==> config.mk <==
export PLATFORM = ihp-sg13g2
export DESIGN_NAME = reorder_buffer
export DESIGN_NICKNAME = d
export VERILOG_FILES = /design/src/rtl/reorder_buffer.sv
export SDC_FILE = /design/constraint.sdc
export NUM_CORES = 1
export LEC_CHECK = 0
export ABC_AREA = 1
export BUFFER_PORTS_ARGS = -buffer_cell sg13g2_buf_2
export CAP_MARGIN = 20
export CELL_PAD_IN_SITES_DETAIL_PLACEMENT = 0
export CELL_PAD_IN_SITES_GLOBAL_PLACEMENT = 1
export CORE_ASPECT_RATIO = 1.2
export CORE_MARGIN = 35
export CORE_UTILIZATION = 45
export CTS_CLUSTER_DIAMETER = 150
export DETAILED_ROUTE_END_ITERATION = 16
export GPL_TIMING_DRIVEN = 0
export PLACE_DENSITY = 0.83
export SETUP_SLACK_MARGIN = 0.2
export SKIP_CTS_REPAIR_TIMING = 1
export SLEW_MARGIN = 20
export SYNTH_ARGS = -nofsm -noshare
export SYNTH_HDL_FRONTEND = slang
export SYNTH_SLANG_ARGS = --single-unit
==> constraint.sdc <==
create_clock -name clk -period 1.9 [get_ports clk]
set_input_delay 0 -clock clk [delete_from_list [all_inputs] [get_ports clk]]
set_output_delay 0 -clock clk [all_outputs]
set_load 0.01 [all_outputs]
==> src/rtl/reorder_buffer.sv <==
// Reorder buffer: in-order retirement of out-of-order completions, with a
// branch flush that squashes every entry younger than the flushing tag.
module reorder_buffer #(
    parameter int PREG_WIDTH = 7,
    parameter int ROB_WIDTH  = 4
) (
    input  logic                  clk,
    input  logic                  reset,
    input  logic                  dispatch_valid,
    input  logic [ROB_WIDTH-1:0]  dispatch_rob_tag,
    input  logic                  dispatch_has_dest,
    input  logic [PREG_WIDTH-1:0] dispatch_old_prd,
    input  logic [PREG_WIDTH-1:0] dispatch_prd,
    output logic                  rob_ready,
    output logic                  rob_empty,
    input  logic                  wb_valid,
    input  logic [ROB_WIDTH-1:0]  wb_rob_tag,
    input  logic                  flush_valid,
    input  logic [ROB_WIDTH-1:0]  flush_tag,
    output logic                  commit_retire,
    output logic                  commit_en,
    output logic [PREG_WIDTH-1:0] commit_old_preg,
    output logic [PREG_WIDTH-1:0] commit_prd,
    output logic                  tag_error
);
    localparam int                 DEPTH    = 2 ** ROB_WIDTH;
    localparam logic [ROB_WIDTH:0] FULL_CNT = (ROB_WIDTH+1)'(DEPTH);

    logic [DEPTH-1:0]      r_valid;
    logic [DEPTH-1:0]      r_done;
    logic [DEPTH-1:0]      r_has_dest;
    logic [PREG_WIDTH-1:0] r_old_prd [DEPTH];
    logic [PREG_WIDTH-1:0] r_prd     [DEPTH];
    logic [ROB_WIDTH-1:0]  r_head;
    logic [ROB_WIDTH-1:0]  r_tail;
    logic [ROB_WIDTH:0]    r_count;
    logic                  r_tag_error;

    logic                  w_retire;
    logic                  w_dispatch;
    logic                  w_flush;
    logic [ROB_WIDTH-1:0]  w_flush_dist;
    logic [DEPTH-1:0]      w_squash;
    logic [ROB_WIDTH:0]    w_count_next;

    assign rob_ready    = (r_count != FULL_CNT);
    assign rob_empty    = (r_count == '0);
    assign w_retire     = r_valid[r_head] && r_done[r_head];
    assign w_dispatch   = dispatch_valid && rob_ready && !flush_valid;
    assign w_flush      = flush_valid && r_valid[flush_tag];
    assign w_flush_dist = flush_tag - r_head;

    // An entry is younger than the branch when its age (distance from head)
    // exceeds the branch's age; the head itself is never squashed.
    for (genvar g = 0; g < DEPTH; g++) begin : g_squash
        logic [ROB_WIDTH-1:0] w_dist;
        assign w_dist      = ROB_WIDTH'(g) - r_head;
        assign w_squash[g] = w_flush && (w_dist > w_flush_dist);
    end

    always_comb begin
        w_count_next = r_count;
        if (w_flush)
            w_count_next = {1'b0, w_flush_dist} + (ROB_WIDTH+1)'(1) - (ROB_WIDTH+1)'(w_retire);
        else
            w_count_next = r_count + (ROB_WIDTH+1)'(w_dispatch) - (ROB_WIDTH+1)'(w_retire);
    end

    always_ff @(posedge clk or negedge reset) begin
        if (!reset) begin
            r_valid     <= '0;
            r_done      <= '0;
            r_has_dest  <= '0;
            for (int i = 0; i < DEPTH; i++) begin
                r_old_prd[i] <= '0;
                r_prd[i]     <= '0;
            end
            r_head      <= '0;
            r_tail      <= '0;
            r_count     <= '0;
            r_tag_error <= 1'b0;
        end else begin
            if (wb_valid && r_valid[wb_rob_tag])
                r_done[wb_rob_tag] <= 1'b1;
            if (w_retire) begin
                r_valid[r_head] <= 1'b0;
                r_done[r_head]  <= 1'b0;
                r_head          <= r_head + ROB_WIDTH'(1);
            end
            // Squash after writeback so a same-cycle completion of a squashed tag is lost.
            for (int i = 0; i < DEPTH; i++) begin
                if (w_squash[i]) begin
                    r_valid[i] <= 1'b0;
                    r_done[i]  <= 1'b0;
                end
            end
            if (w_dispatch) begin
                r_valid[r_tail]    <= 1'b1;
                r_done[r_tail]     <= 1'b0;
                r_has_dest[r_tail] <= dispatch_has_dest;
                r_old_prd[r_tail]  <= dispatch_old_prd;
                r_prd[r_tail]      <= dispatch_prd;
                if (dispatch_rob_tag != r_tail)
                    r_tag_error <= 1'b1;
            end
            if (w_flush)
                r_tail <= flush_tag + ROB_WIDTH'(1);
            else if (w_dispatch)
                r_tail <= r_tail + ROB_WIDTH'(1);
            r_count <= w_count_next;
        end
    end

    assign commit_retire   = w_retire;
    assign commit_en       = w_retire && r_has_dest[r_head];
    assign commit_old_preg = w_retire ? r_old_prd[r_head] : '0;
    assign commit_prd      = w_retire ? r_prd[r_head] : '0;
    assign tag_error       = r_tag_error;

endmodule

==> results of run 1 <==
==> state kept, by name (all words and copies together), names as in the netlist <==
signal / count
r_has_dest: 16
r_prd: 112
r_tail: 4
r_old_prd: 112
r_count: 5
r_head: 4
tag_error: 1
r_done: 16
r_valid: 16
==> cell type report <==
class / count / area (sq um) / area share [%]
Sequential cell: 286 / 14010 / 43.62
Multi-Input combinational cell: 1217 / 11020 / 34.31
Timing Repair Buffer: 290 / 3159 / 9.831
Clock buffer: 49 / 2027 / 6.308
Buffer: 124 / 1250 / 3.891
Inverter: 100 / 649.6 / 2.022
Clock inverter: 1 / 7.258 / 0.02259
==> worst paths after layout <==
check | from | end | slack, ps | cells after the start
worst max-delay path | r_head[0] | r_done[3] | -2 | 15
worst min-delay path | dispatch_old_prd[1] | r_old_prd[36] | 20 | 3
worst max register to register | r_head[0] | r_done[3] | -2 | 15
worst min register to register | tag_error | tag_error | 280 | 1
max in group asynchronous | reset | r_old_prd[39] | 910 | 5
min in group asynchronous | reset | r_prd[2] | 290 | 3
==> cell usage in the layout, fill, tap and decap left out <==
cell           count
a21o_1             1
a21oi_1           30
a21oi_2           24
a22oi_1          158
and3_1             2
and4_1             1
buf_1            241
buf_16            52
buf_2             98
buf_4             23
buf_8             42
dfrbpq_1         284
dfrbpq_2           2
dlygate4sd3_1      7
inv_1             79
inv_16             1
inv_2             14
inv_4              5
inv_8              2
nand2_1          411
nand2_2           59
nand2b_1          27
nand2b_2           2
nand3_1           56
nand3b_1          10
nand4_1            2
nor2_1            64
nor2_2            33
nor2b_1           12
nor2b_2            1
nor3_1             4
nor3_2             9
o21ai_1          288
xnor2_1           19
xor2_1             4
==> worst max-delay path: stages, from the launching register on <==
cell	delay, ps
dfrbpq_1	180
buf_8	90
nand2_2	60
a21oi_2	120
xnor2_1	210
a21oi_2	140
inv_1	50
nand2b_1	70
nand2_2	60
buf_8	90
buf_16	80
xnor2_1	130
nand2_1	110
o21ai_1	110
nand2b_1	160
nor2b_1	120
==> routing by layer <==
metal   up-vias  GRT usage [%]  share of wire, %
Metal5        -              0              0.19
Metal4       17          1.747                11
Metal3      857          13.90                39
Metal2     7237          24.82                49
Metal1     6735              -                 -
==> kinds of logic (layout without fill, tap and decap cells) <==
family          Yosys count  after routing  synth area share [%]
xor+xnor                 23             23                 1.276
flops                   286            286                 53.57
compound gates          501            501                 18.51
buf+inv                 224            564                 6.174
simple gates            693            693                 20.48
==> per-stage QoR <==
stage	TNS (ps)	total power, mW	setup slack (ps)	hold WS [ps]
detailed placement	-29480	18.25	-552.7	252.9
finish	-1.885	24.96	-1.885	19.41
CTS	-37120	23.44	-914.3	-64.90
floorplan	0	15.94	316.6	97.01
global route	-897.8	25.84	-77.01	1.537
global placement	-490050	17.84	-1830	249.4
==> power groups by stage <==
| stage | Sequential (mW) | Combinational [mW] | Clock [mW] |
|---|---|---|---|
| after floorplan | 12.4 | 3.57 | 0 |
| after global placement | 12.7 | 5.17 | 0 |
| after detailed placement | 12.6 | 5.62 | 0 |
| after CTS | 12.6 | 5.65 | 5.21 |
| after global routing | 12.8 | 7.66 | 5.40 |
| final | 12.6 | 7.11 | 5.23 |
==> flow_summary_export.csv, run 1 <==
group,metric,value,unit
run_status,status,"finished with violations",
run_status,failed_checks,"negative setup slack",
global_routing,grt_pass1_vias,13710,
clock_network,cts_buffers,45,
floorplan,num_rows,69,
sta,rsz0062_at_grt,"true",
sta,min_period,1902,ps
global_routing,antenna_found_initial,0,
yosys,syn-mean-instance-area,15.15,sq um
power_and_ir_drop,p_per_area,776.9,nW/um^2
route,metal2Wirelength,37670,microns
yosys,netlist.area_leader.share,53.57,%
power_and_ir_drop,p_sw,7.027,mW
sta,setup_slack,-1.885,ps
route,drc_errors,0,
power_and_ir_drop,leakage,1789,nW
route,wl,76510,microns
power_and_ir_drop,combPwrFrac,28.5,%
placement,place_area,27740,sq um
sta,worst_pin_slew,429.9,ps
final_layout,finalNonFillerCells,2067,
clock_network,htree_num_levels,3,
final_layout,fillCellCount,3139,
critical_path,cp.required,2090,ps
sta,final-hold-violation-count,0,
sta,finalClockSkew,9.509,ps
global_routing,grt_first_pass_wirelength,107700,microns
yosys,syn-instance-count,1727,
clock_network,clockBufferDepth,3,
power_and_ir_drop,p_clk_share,20.9,%
route,drt_pass1_iterations,5,
final_layout,antenna_cells,0,
final_layout,drive_gt1_share,17.76,%
power_and_ir_drop,internal_power,17.93,mW
critical_path,cp_max_fo,8,
route,vias,14850,
placement,dp_hpwl,59270,microns
yosys,yosys_warnings,1,
min_path,hold_path.class,"in -> reg",
critical_path,worstSetupEndpointType,"flop",
power_and_ir_drop,ir_drop,27.18,mV
floorplan,nWellTaps,0,
floorplan,die-height,334.1,microns
sta,fmax,0.5258,GHz
yosys,yosysSeqAreaShare,53.57,%
clock_network,numClockSinks,286,
final_layout,nets,2096,
floorplan,die_w,290.1,microns
final_layout,syn_to_final_growth,22.82,%
yosys,synth_top_area_cell,"dfrbpq_1",
yosys,synthFlopType,"dfrbpq_1",
critical_path,arrival,2090,ps
yosys,yosysMostFrequentCell,"nand2_1",
critical_path,critPathKind,"reg -> reg",
clock_network,cts_root_buf,"buf_8",
route,wl_metal4,8540,microns
placement,io_buffer_count,46,
power_and_ir_drop,switching_share,28.15,%
yosys,synth_area,26160,sq um
sta,setup_viol,1,
job,cap_viol_max_count,0,
yosys,synth-seq-cells,286,
final_layout,utilization,56.04,%
route,drtIter0Drc,1465,
yosys,yosysUniqueCellTypes,30,
placement,gp_congestion,0.4949,
final_layout,final_area,32130,sq um
route,antenna_left,0,
sta,drv_slew,0,
clock_network,cts_tree,"built",
yosys,synth_nets,1759,
yosys,synth_common_cells,"nand2_1 (461), o21ai_1 (288), dfrbpq_1 (286), a22oi_1 (158), buf_1 (106)",
global_routing,grt-ovfl-total,0,
floorplan,start_util,45.63,%
floorplan,die_area,96930,sq um
route,avgRoutedWirePerCell,37.01,microns
route,wl_metal3,30150,microns
global_routing,grt_max_degree,9,
clock_network,clk_latency,310,ps
sta,timing.final.crit_share,100.1,%
power_and_ir_drop,seqPwrFrac,50.6,%
yosys,synthTopCellsByArea,"dfrbpq_1 (54%), nand2_1 (13%), o21ai_1 (10%), a22oi_1 (6.6%), buf_1 (2.9%)",
clock_network,clk_pin_slew,30,ps
sta,drv_fanout,0,
route,vias_per_cell,7.182,
floorplan,pin_count,51,
global_routing,grt_usage,9.800,%
placement,dp.cells,1933,
sta,max-slew-margin-rel,82.86,%
critical_path,start_kind,"flop",
floorplan,core_area,57340,sq um
Note: power is estimated with default switching activity, not from simulation.
==> inputs of run 2 (changes only) <==
PLACE_DENSITY = not set   (was 0.83)
PLACE_DENSITY_LB_ADDON = 0.1   (was not set)
==> flow_summary_export.csv, run 2 (synthesis results as in run 1) <==
group,metric,value,unit
min_path,hold_path.class,"in -> reg",
power_and_ir_drop,p_per_area,776.1,nW/um^2
clock_network,numClockSinks,286,
route,drc_errors,0,
final_layout,nets,2097,
final_layout,fillCellCount,3248,
sta,drv_slew,0,
power_and_ir_drop,finalPower,24.93,mW
power_and_ir_drop,p_sw,7.035,mW
placement,gp_congestion,0.5318,
final_layout,utilization,56.02,%
clock_network,cts_buffers,45,
clock_network,htree_num_levels,3,
clock_network,clk_latency,320,ps
floorplan,num_rows,69,
route,antenna_left,0,
clock_network,cts_tree,"built",
clock_network,clockBufferDepth,3,
final_layout,multi_input_area,11040,sq um
sta,setup_viol,0,
final_layout,regArea,14010,sq um
floorplan,start_util,45.63,%
power_and_ir_drop,internal_power,17.89,mW
sta,fin_tns_setup,0,ps
final_layout,syn_to_final_growth,22.78,%
final_layout,final_common_cell,"nand2_1",
global_routing,grt-ovfl-total,0,
sta,drv_fanout,0,
sta,timing.final.crit_share,99.52,%
job,cap_viol_max_count,0,
critical_path,worstSetupEndpointType,"primary output",
sta,max-slew-margin-rel,82.56,%
critical_path,arrival,1890,ps
critical_path,reg2reg_depth,18,
sta,min_period,1891,ps
sta,fmax,0.5288,GHz
critical_path,cp_max_fo,8,
floorplan,core_area,57340,sq um
sta,worst_pin_slew,437.2,ps
global_routing,grt_pass1_vias,13580,
route,vias,14560,
sta,final-hold-violation-count,0,
sta,whs,6.719,ps
min_path,min-delay-start,"dispatch_rob_tag[2]",
power_and_ir_drop,switching_share,28.22,%
min_path,whs_endpoint,"tag_error",
route,vias_per_cell,7.042,
power_and_ir_drop,combPwrFrac,28.3,%
clock_network,cts_root_buf,"buf_8",
placement,place_area,27740,sq um
run_status,status,"completed",
critical_path,critPathKind,"reg -> out",
final_layout,top_regs,"r_old_prd: 112 flops, r_prd: 112 flops",
critical_path,r2r_setup_slack,30,ps
final_layout,antenna_cells,0,
power_and_ir_drop,ir_drop,13.88,mV
min_path,hold_depth,5,
critical_path,cp.required,1900,ps
critical_path,reg2reg_from,"r_head[0]",
floorplan,pin_count,51,
global_routing,grt_max_degree,9,
critical_path,r2r_end,"r_valid[10]",
placement,dp_hpwl,62960,microns
route,drt_pass1_iterations,5,
route,wl,80700,microns
floorplan,die_area,96930,sq um
global_routing,grt_first_pass_wirelength,111800,microns
final_layout,drive_gt1_share,18.38,%
floorplan,nWellTaps,0,
floorplan,die-height,334.1,microns
sta,finalClockSkew,8.576,ps
clock_network,clk_pin_slew,30,ps
power_and_ir_drop,p_clk_share,21.1,%
global_routing,grt_usage,10.38,%
sta,rsz0062_at_grt,"true",
power_and_ir_drop,leakage,1766,nW
final_layout,final_area,32120,sq um
power_and_ir_drop,seqPwrFrac,50.6,%
floorplan,die_w,290.1,microns
route,avgRoutedWirePerCell,39.02,microns
placement,io_buffer_count,46,
global_routing,antenna_found_initial,0,
route,drtIter0Drc,1155,
critical_path,start_kind,"flop",
final_layout,most-common-layout-cells,"nand2_1 (413), o21ai_1 (288), dfrbpq_1 (284), buf_1 (232), a22oi_1 (158)",
run 2: changes by cell type in the layout (fill, tap and decap cells not counted), moves of 2 or more:
cell           change
buf_8              -3
a21oi_2            +5
nor2_1             +4
a21oi_1            -5
nor2b_2            +2
dlygate4sd3_1      -2
nand2_2            -2
nor2_2             -4
inv_4              -2
buf_1              -9
nand2_1            +2
nor2b_1            -2
buf_4              +9
buf_2              +7
run 2: how the worst max path moves through the flow:
stage / start / end / slack [ps] / cells past startpoint
floorplan: r_head[1] / r_count[3] / 320 / 21
global placement: reset / r_count[4] / -1990 / 1
detailed placement: flush_tag[2] / r_valid[5] / -760 / 16
CTS: r_head[2] / commit_old_preg[4] / -990 / 14
global route: r_head[0] / commit_old_preg[4] / -80 / 18
finish: r_head[0] / commit_old_preg[4] / 9 / 16
run 2: power groups by stage:
stage / clock network [mW] / registers [mW] / logic [mW]
after floorplan: 0 / 12.4 / 3.57
after global placement: 0 / 12.7 / 5.31
after detailed placement: 0 / 12.7 / 5.69
after CTS: 5.25 / 12.6 / 5.72
after global routing: 5.46 / 12.8 / 7.64
final: 5.26 / 12.6 / 7.04
run 2: layer usage:
| layer | global-route usage, % | vias to the layer above | wire length, microns |
|---|---|---|---|
| Metal4 | 1.487 | 6 | 7622 |
| Metal5 | 0 | - | 35 |
| Metal3 | 14.31 | 680 | 31120 |
| Metal1 | - | 6741 | - |
| Metal2 | 27.17 | 7136 | 41930 |
run 2: critical path, cell delays in order, from the launching register on:
cell,delay (ps)
dfrbpq_1,190
buf_8,90
buf_4,110
buf_8,90
nand2_2,80
o21ai_1,130
nor2_2,70
nor2_2,90
nor2_2,60
nand2_2,50
nand2_2,50
buf_8,80
buf_16,80
buf_16,70
buf_16,80
a21oi_2,120
buf_2,130
run 2: per-stage QoR:
step / setup WS, ps / cells
2_1_floorplan: 316.6 / 1727
4_1_cts: -985.5 / 1983
3_3_place_gp: -1985 / 1773
3_5_place_dp: -755.0 / 1933
6_report: 9.036 / 2068
5_1_grt: -77.50 / 2068
run 2: cell type report:
class                      instances  share of cell area [%]
multi-input combinational       1217                   34.38
sequential                       286                   43.63
timing repair buffer             291                   9.755
clock buffer                      49                   6.310
buffer                           124                   3.909
inverter                         100                   1.994
clock inverter                     1                 0.02260
==> inputs of run 3 (changes only) <==
PLACE_DENSITY = 0.86   (was not set)
PLACE_DENSITY_LB_ADDON = not set   (was 0.1)
REMOVE_ABC_BUFFERS = 1   (was not set)
==> flow_summary_export.csv, run 3 (synthesis results as in run 1) <==
group,metric,value,unit
floorplan,die_area,96930,sq um
final_layout,nets,2082,
global_routing,antenna_found_initial,0,
critical_path,crit_top_cell,"nand2_2",
floorplan,pin_count,51,
final_layout,regArea,14020,sq um
sta,timing.final.crit_share,111.0,%
run_status,status,"finished with violations",
sta,drv_fanout,0,
clock_network,cts_tree,"built",
sta,drv_slew,0,
sta,finalClockSkew,14.95,ps
final_layout,multi_input_area,11030,sq um
route,drc_errors,0,
job,cap_viol_max_count,0,
global_routing,grt_usage,8.550,%
clock_network,cts_root_buf,"buf_8",
min_path,hold_path.class,"in -> reg",
clock_network,numClockSinks,286,
sta,min_period,2109,ps
run_status,failed_checks,"negative setup slack",
route,drt_pass1_iterations,5,
critical_path,worstSetupEndpointType,"flop",
final_layout,top_regs,"r_old_prd: 112 flops, r_prd: 112 flops",
sta,fmax,0.4742,GHz
placement,gp_congestion,0.4799,
sta,max-slew-margin-rel,81.44,%
power_and_ir_drop,leakage,1807,nW
route,wl,69080,microns
floorplan,nWellTaps,0,
critical_path,arrival,2310,ps
critical_path,start_kind,"flop",
final_layout,syn_to_final_growth,22.93,%
final_layout,antenna_cells,0,
route,wl_metal3,30020,microns
floorplan,die-height,334.1,microns
sta,whs,13.74,ps
route,wl_metal4,5863,microns
critical_path,crit_path_top_delay_cell,"xnor2_1",
final_layout,drive_gt1_share,19.14,%
final_layout,fillCellCount,3060,
sta,setup_viol,45,
critical_path,cp.required,2100,ps
placement,dp_hpwl,49510,microns
global_routing,grt_first_pass_wirelength,96900,microns
route,drtIter0Drc,1157,
placement,io_buffer_count,50,
clock_network,htree_num_levels,3,
clock_network,clk_pin_slew,30,ps
clock_network,cts_buffers,45,
floorplan,num_rows,69,
clock_network,clk_latency,320,ps
route,vias,14300,
final_layout,final_common_cell,"nand2_1",
route,avgRoutedWirePerCell,33.65,microns
sta,worst_pin_slew,465.3,ps
global_routing,grt_pass1_vias,13220,
critical_path,cp_cell_sequence,"buf_8, buf_8, buf_8, nand2_2, a21oi_2, xnor2_1, buf_1, xnor2_1, buf_2, buf_2, nand2_2, nand2_2, nand2_2, o21ai_1, nand2_1, o21ai_1, nand3_1, nand2_1, nand2_1",
sta,final-hold-violation-count,0,
critical_path,critPathKind,"reg -> reg",
sta,setup_slack,-208.6,ps
floorplan,start_util,45.63,%
global_routing,grt-ovfl-total,0,
floorplan,die_w,290.1,microns
final_layout,most-common-layout-cells,"nand2_1 (418), o21ai_1 (288), dfrbpq_1 (280), buf_1 (217), a22oi_1 (158)",
critical_path,slowest_delay,250,ps
sta,rsz0062_at_grt,"true",
clock_network,clockBufferDepth,3,
global_routing,grt_max_degree,9,
power_and_ir_drop,p_per_area,759.9,nW/um^2
placement,post-place-ws,-1618,ps
route,metal2Wirelength,33180,microns
route,antenna_left,0,
power_and_ir_drop,ir_drop,15.55,mV
floorplan,core_area,57340,sq um
route,vias_per_cell,6.967,
critical_path,cp_max_fo,5,
power_and_ir_drop,finalPower,24.44,mW
run 3: changes by cell type in the layout (fill, tap and decap cells not counted), sizes merged:
| cell | delta |
|---|---|
| buf | -13 |
| dlygate4sd3 | -2 |
run 3: through the flow:
step / cell area, sq um / utilization, % / cells / TNS, ps
floorplan: 25130 / - / 1603 / -57980
global placement: 25590 / 44.62 / 1653 / -789820
detailed placement: 27330 / 47.66 / 1893 / -66780
CTS: 29360 / 51.21 / 1943 / -73530
global route: 32160 / 56.09 / 2053 / -7309
finish: 32160 / 56.09 / 2053 / -4175
run 3: per-layer routing:
| layer | share of wire, % | track usage (%) |
|---|---|---|
| Metal5 | 0.030 | 0 |
| Metal4 | 8.5 | 0.5072 |
| Metal3 | 43 | 13.66 |
| Metal2 | 48 | 20.76 |
run 3: cell type report:
cell class	instances	share of cell area, %
Sequential cell	286	43.60
Inverter	100	2.127
Timing Repair Buffer	400	13.65
Clock inverter	1	0.02257
Multi-Input combinational cell	1217	34.30
Clock buffer	49	6.302
run 3: power breakdown:
| part | internal (mW) | switching, mW |
|---|---|---|
| logic | 2.72 | 3.81 |
| clock network | 3.40 | 1.83 |
| registers | 11.7 | 0.951 |
run 3: worst paths after layout:
path,slack [ps],to,start,depth (start not counted)
max,-210,r_valid[10],r_head[1],19
min reg2reg,290,r_prd[35],r_prd[35],2
max reg2reg,-210,r_valid[10],r_head[1],19
max in group asynchronous,940,r_valid[9],reset,5
min,10,r_done[15],wb_rob_tag[0],5
min in group asynchronous,330,r_valid[12],reset,3
run 3: critical path: cells and delay by family (launching register included):
kind | cells | cell delay [ps]
xor+xnor | 2 | 370
simple gates | 8 | 560
compound gates | 3 | 220
buf+inv | 6 | 620
flops | 1 | 210
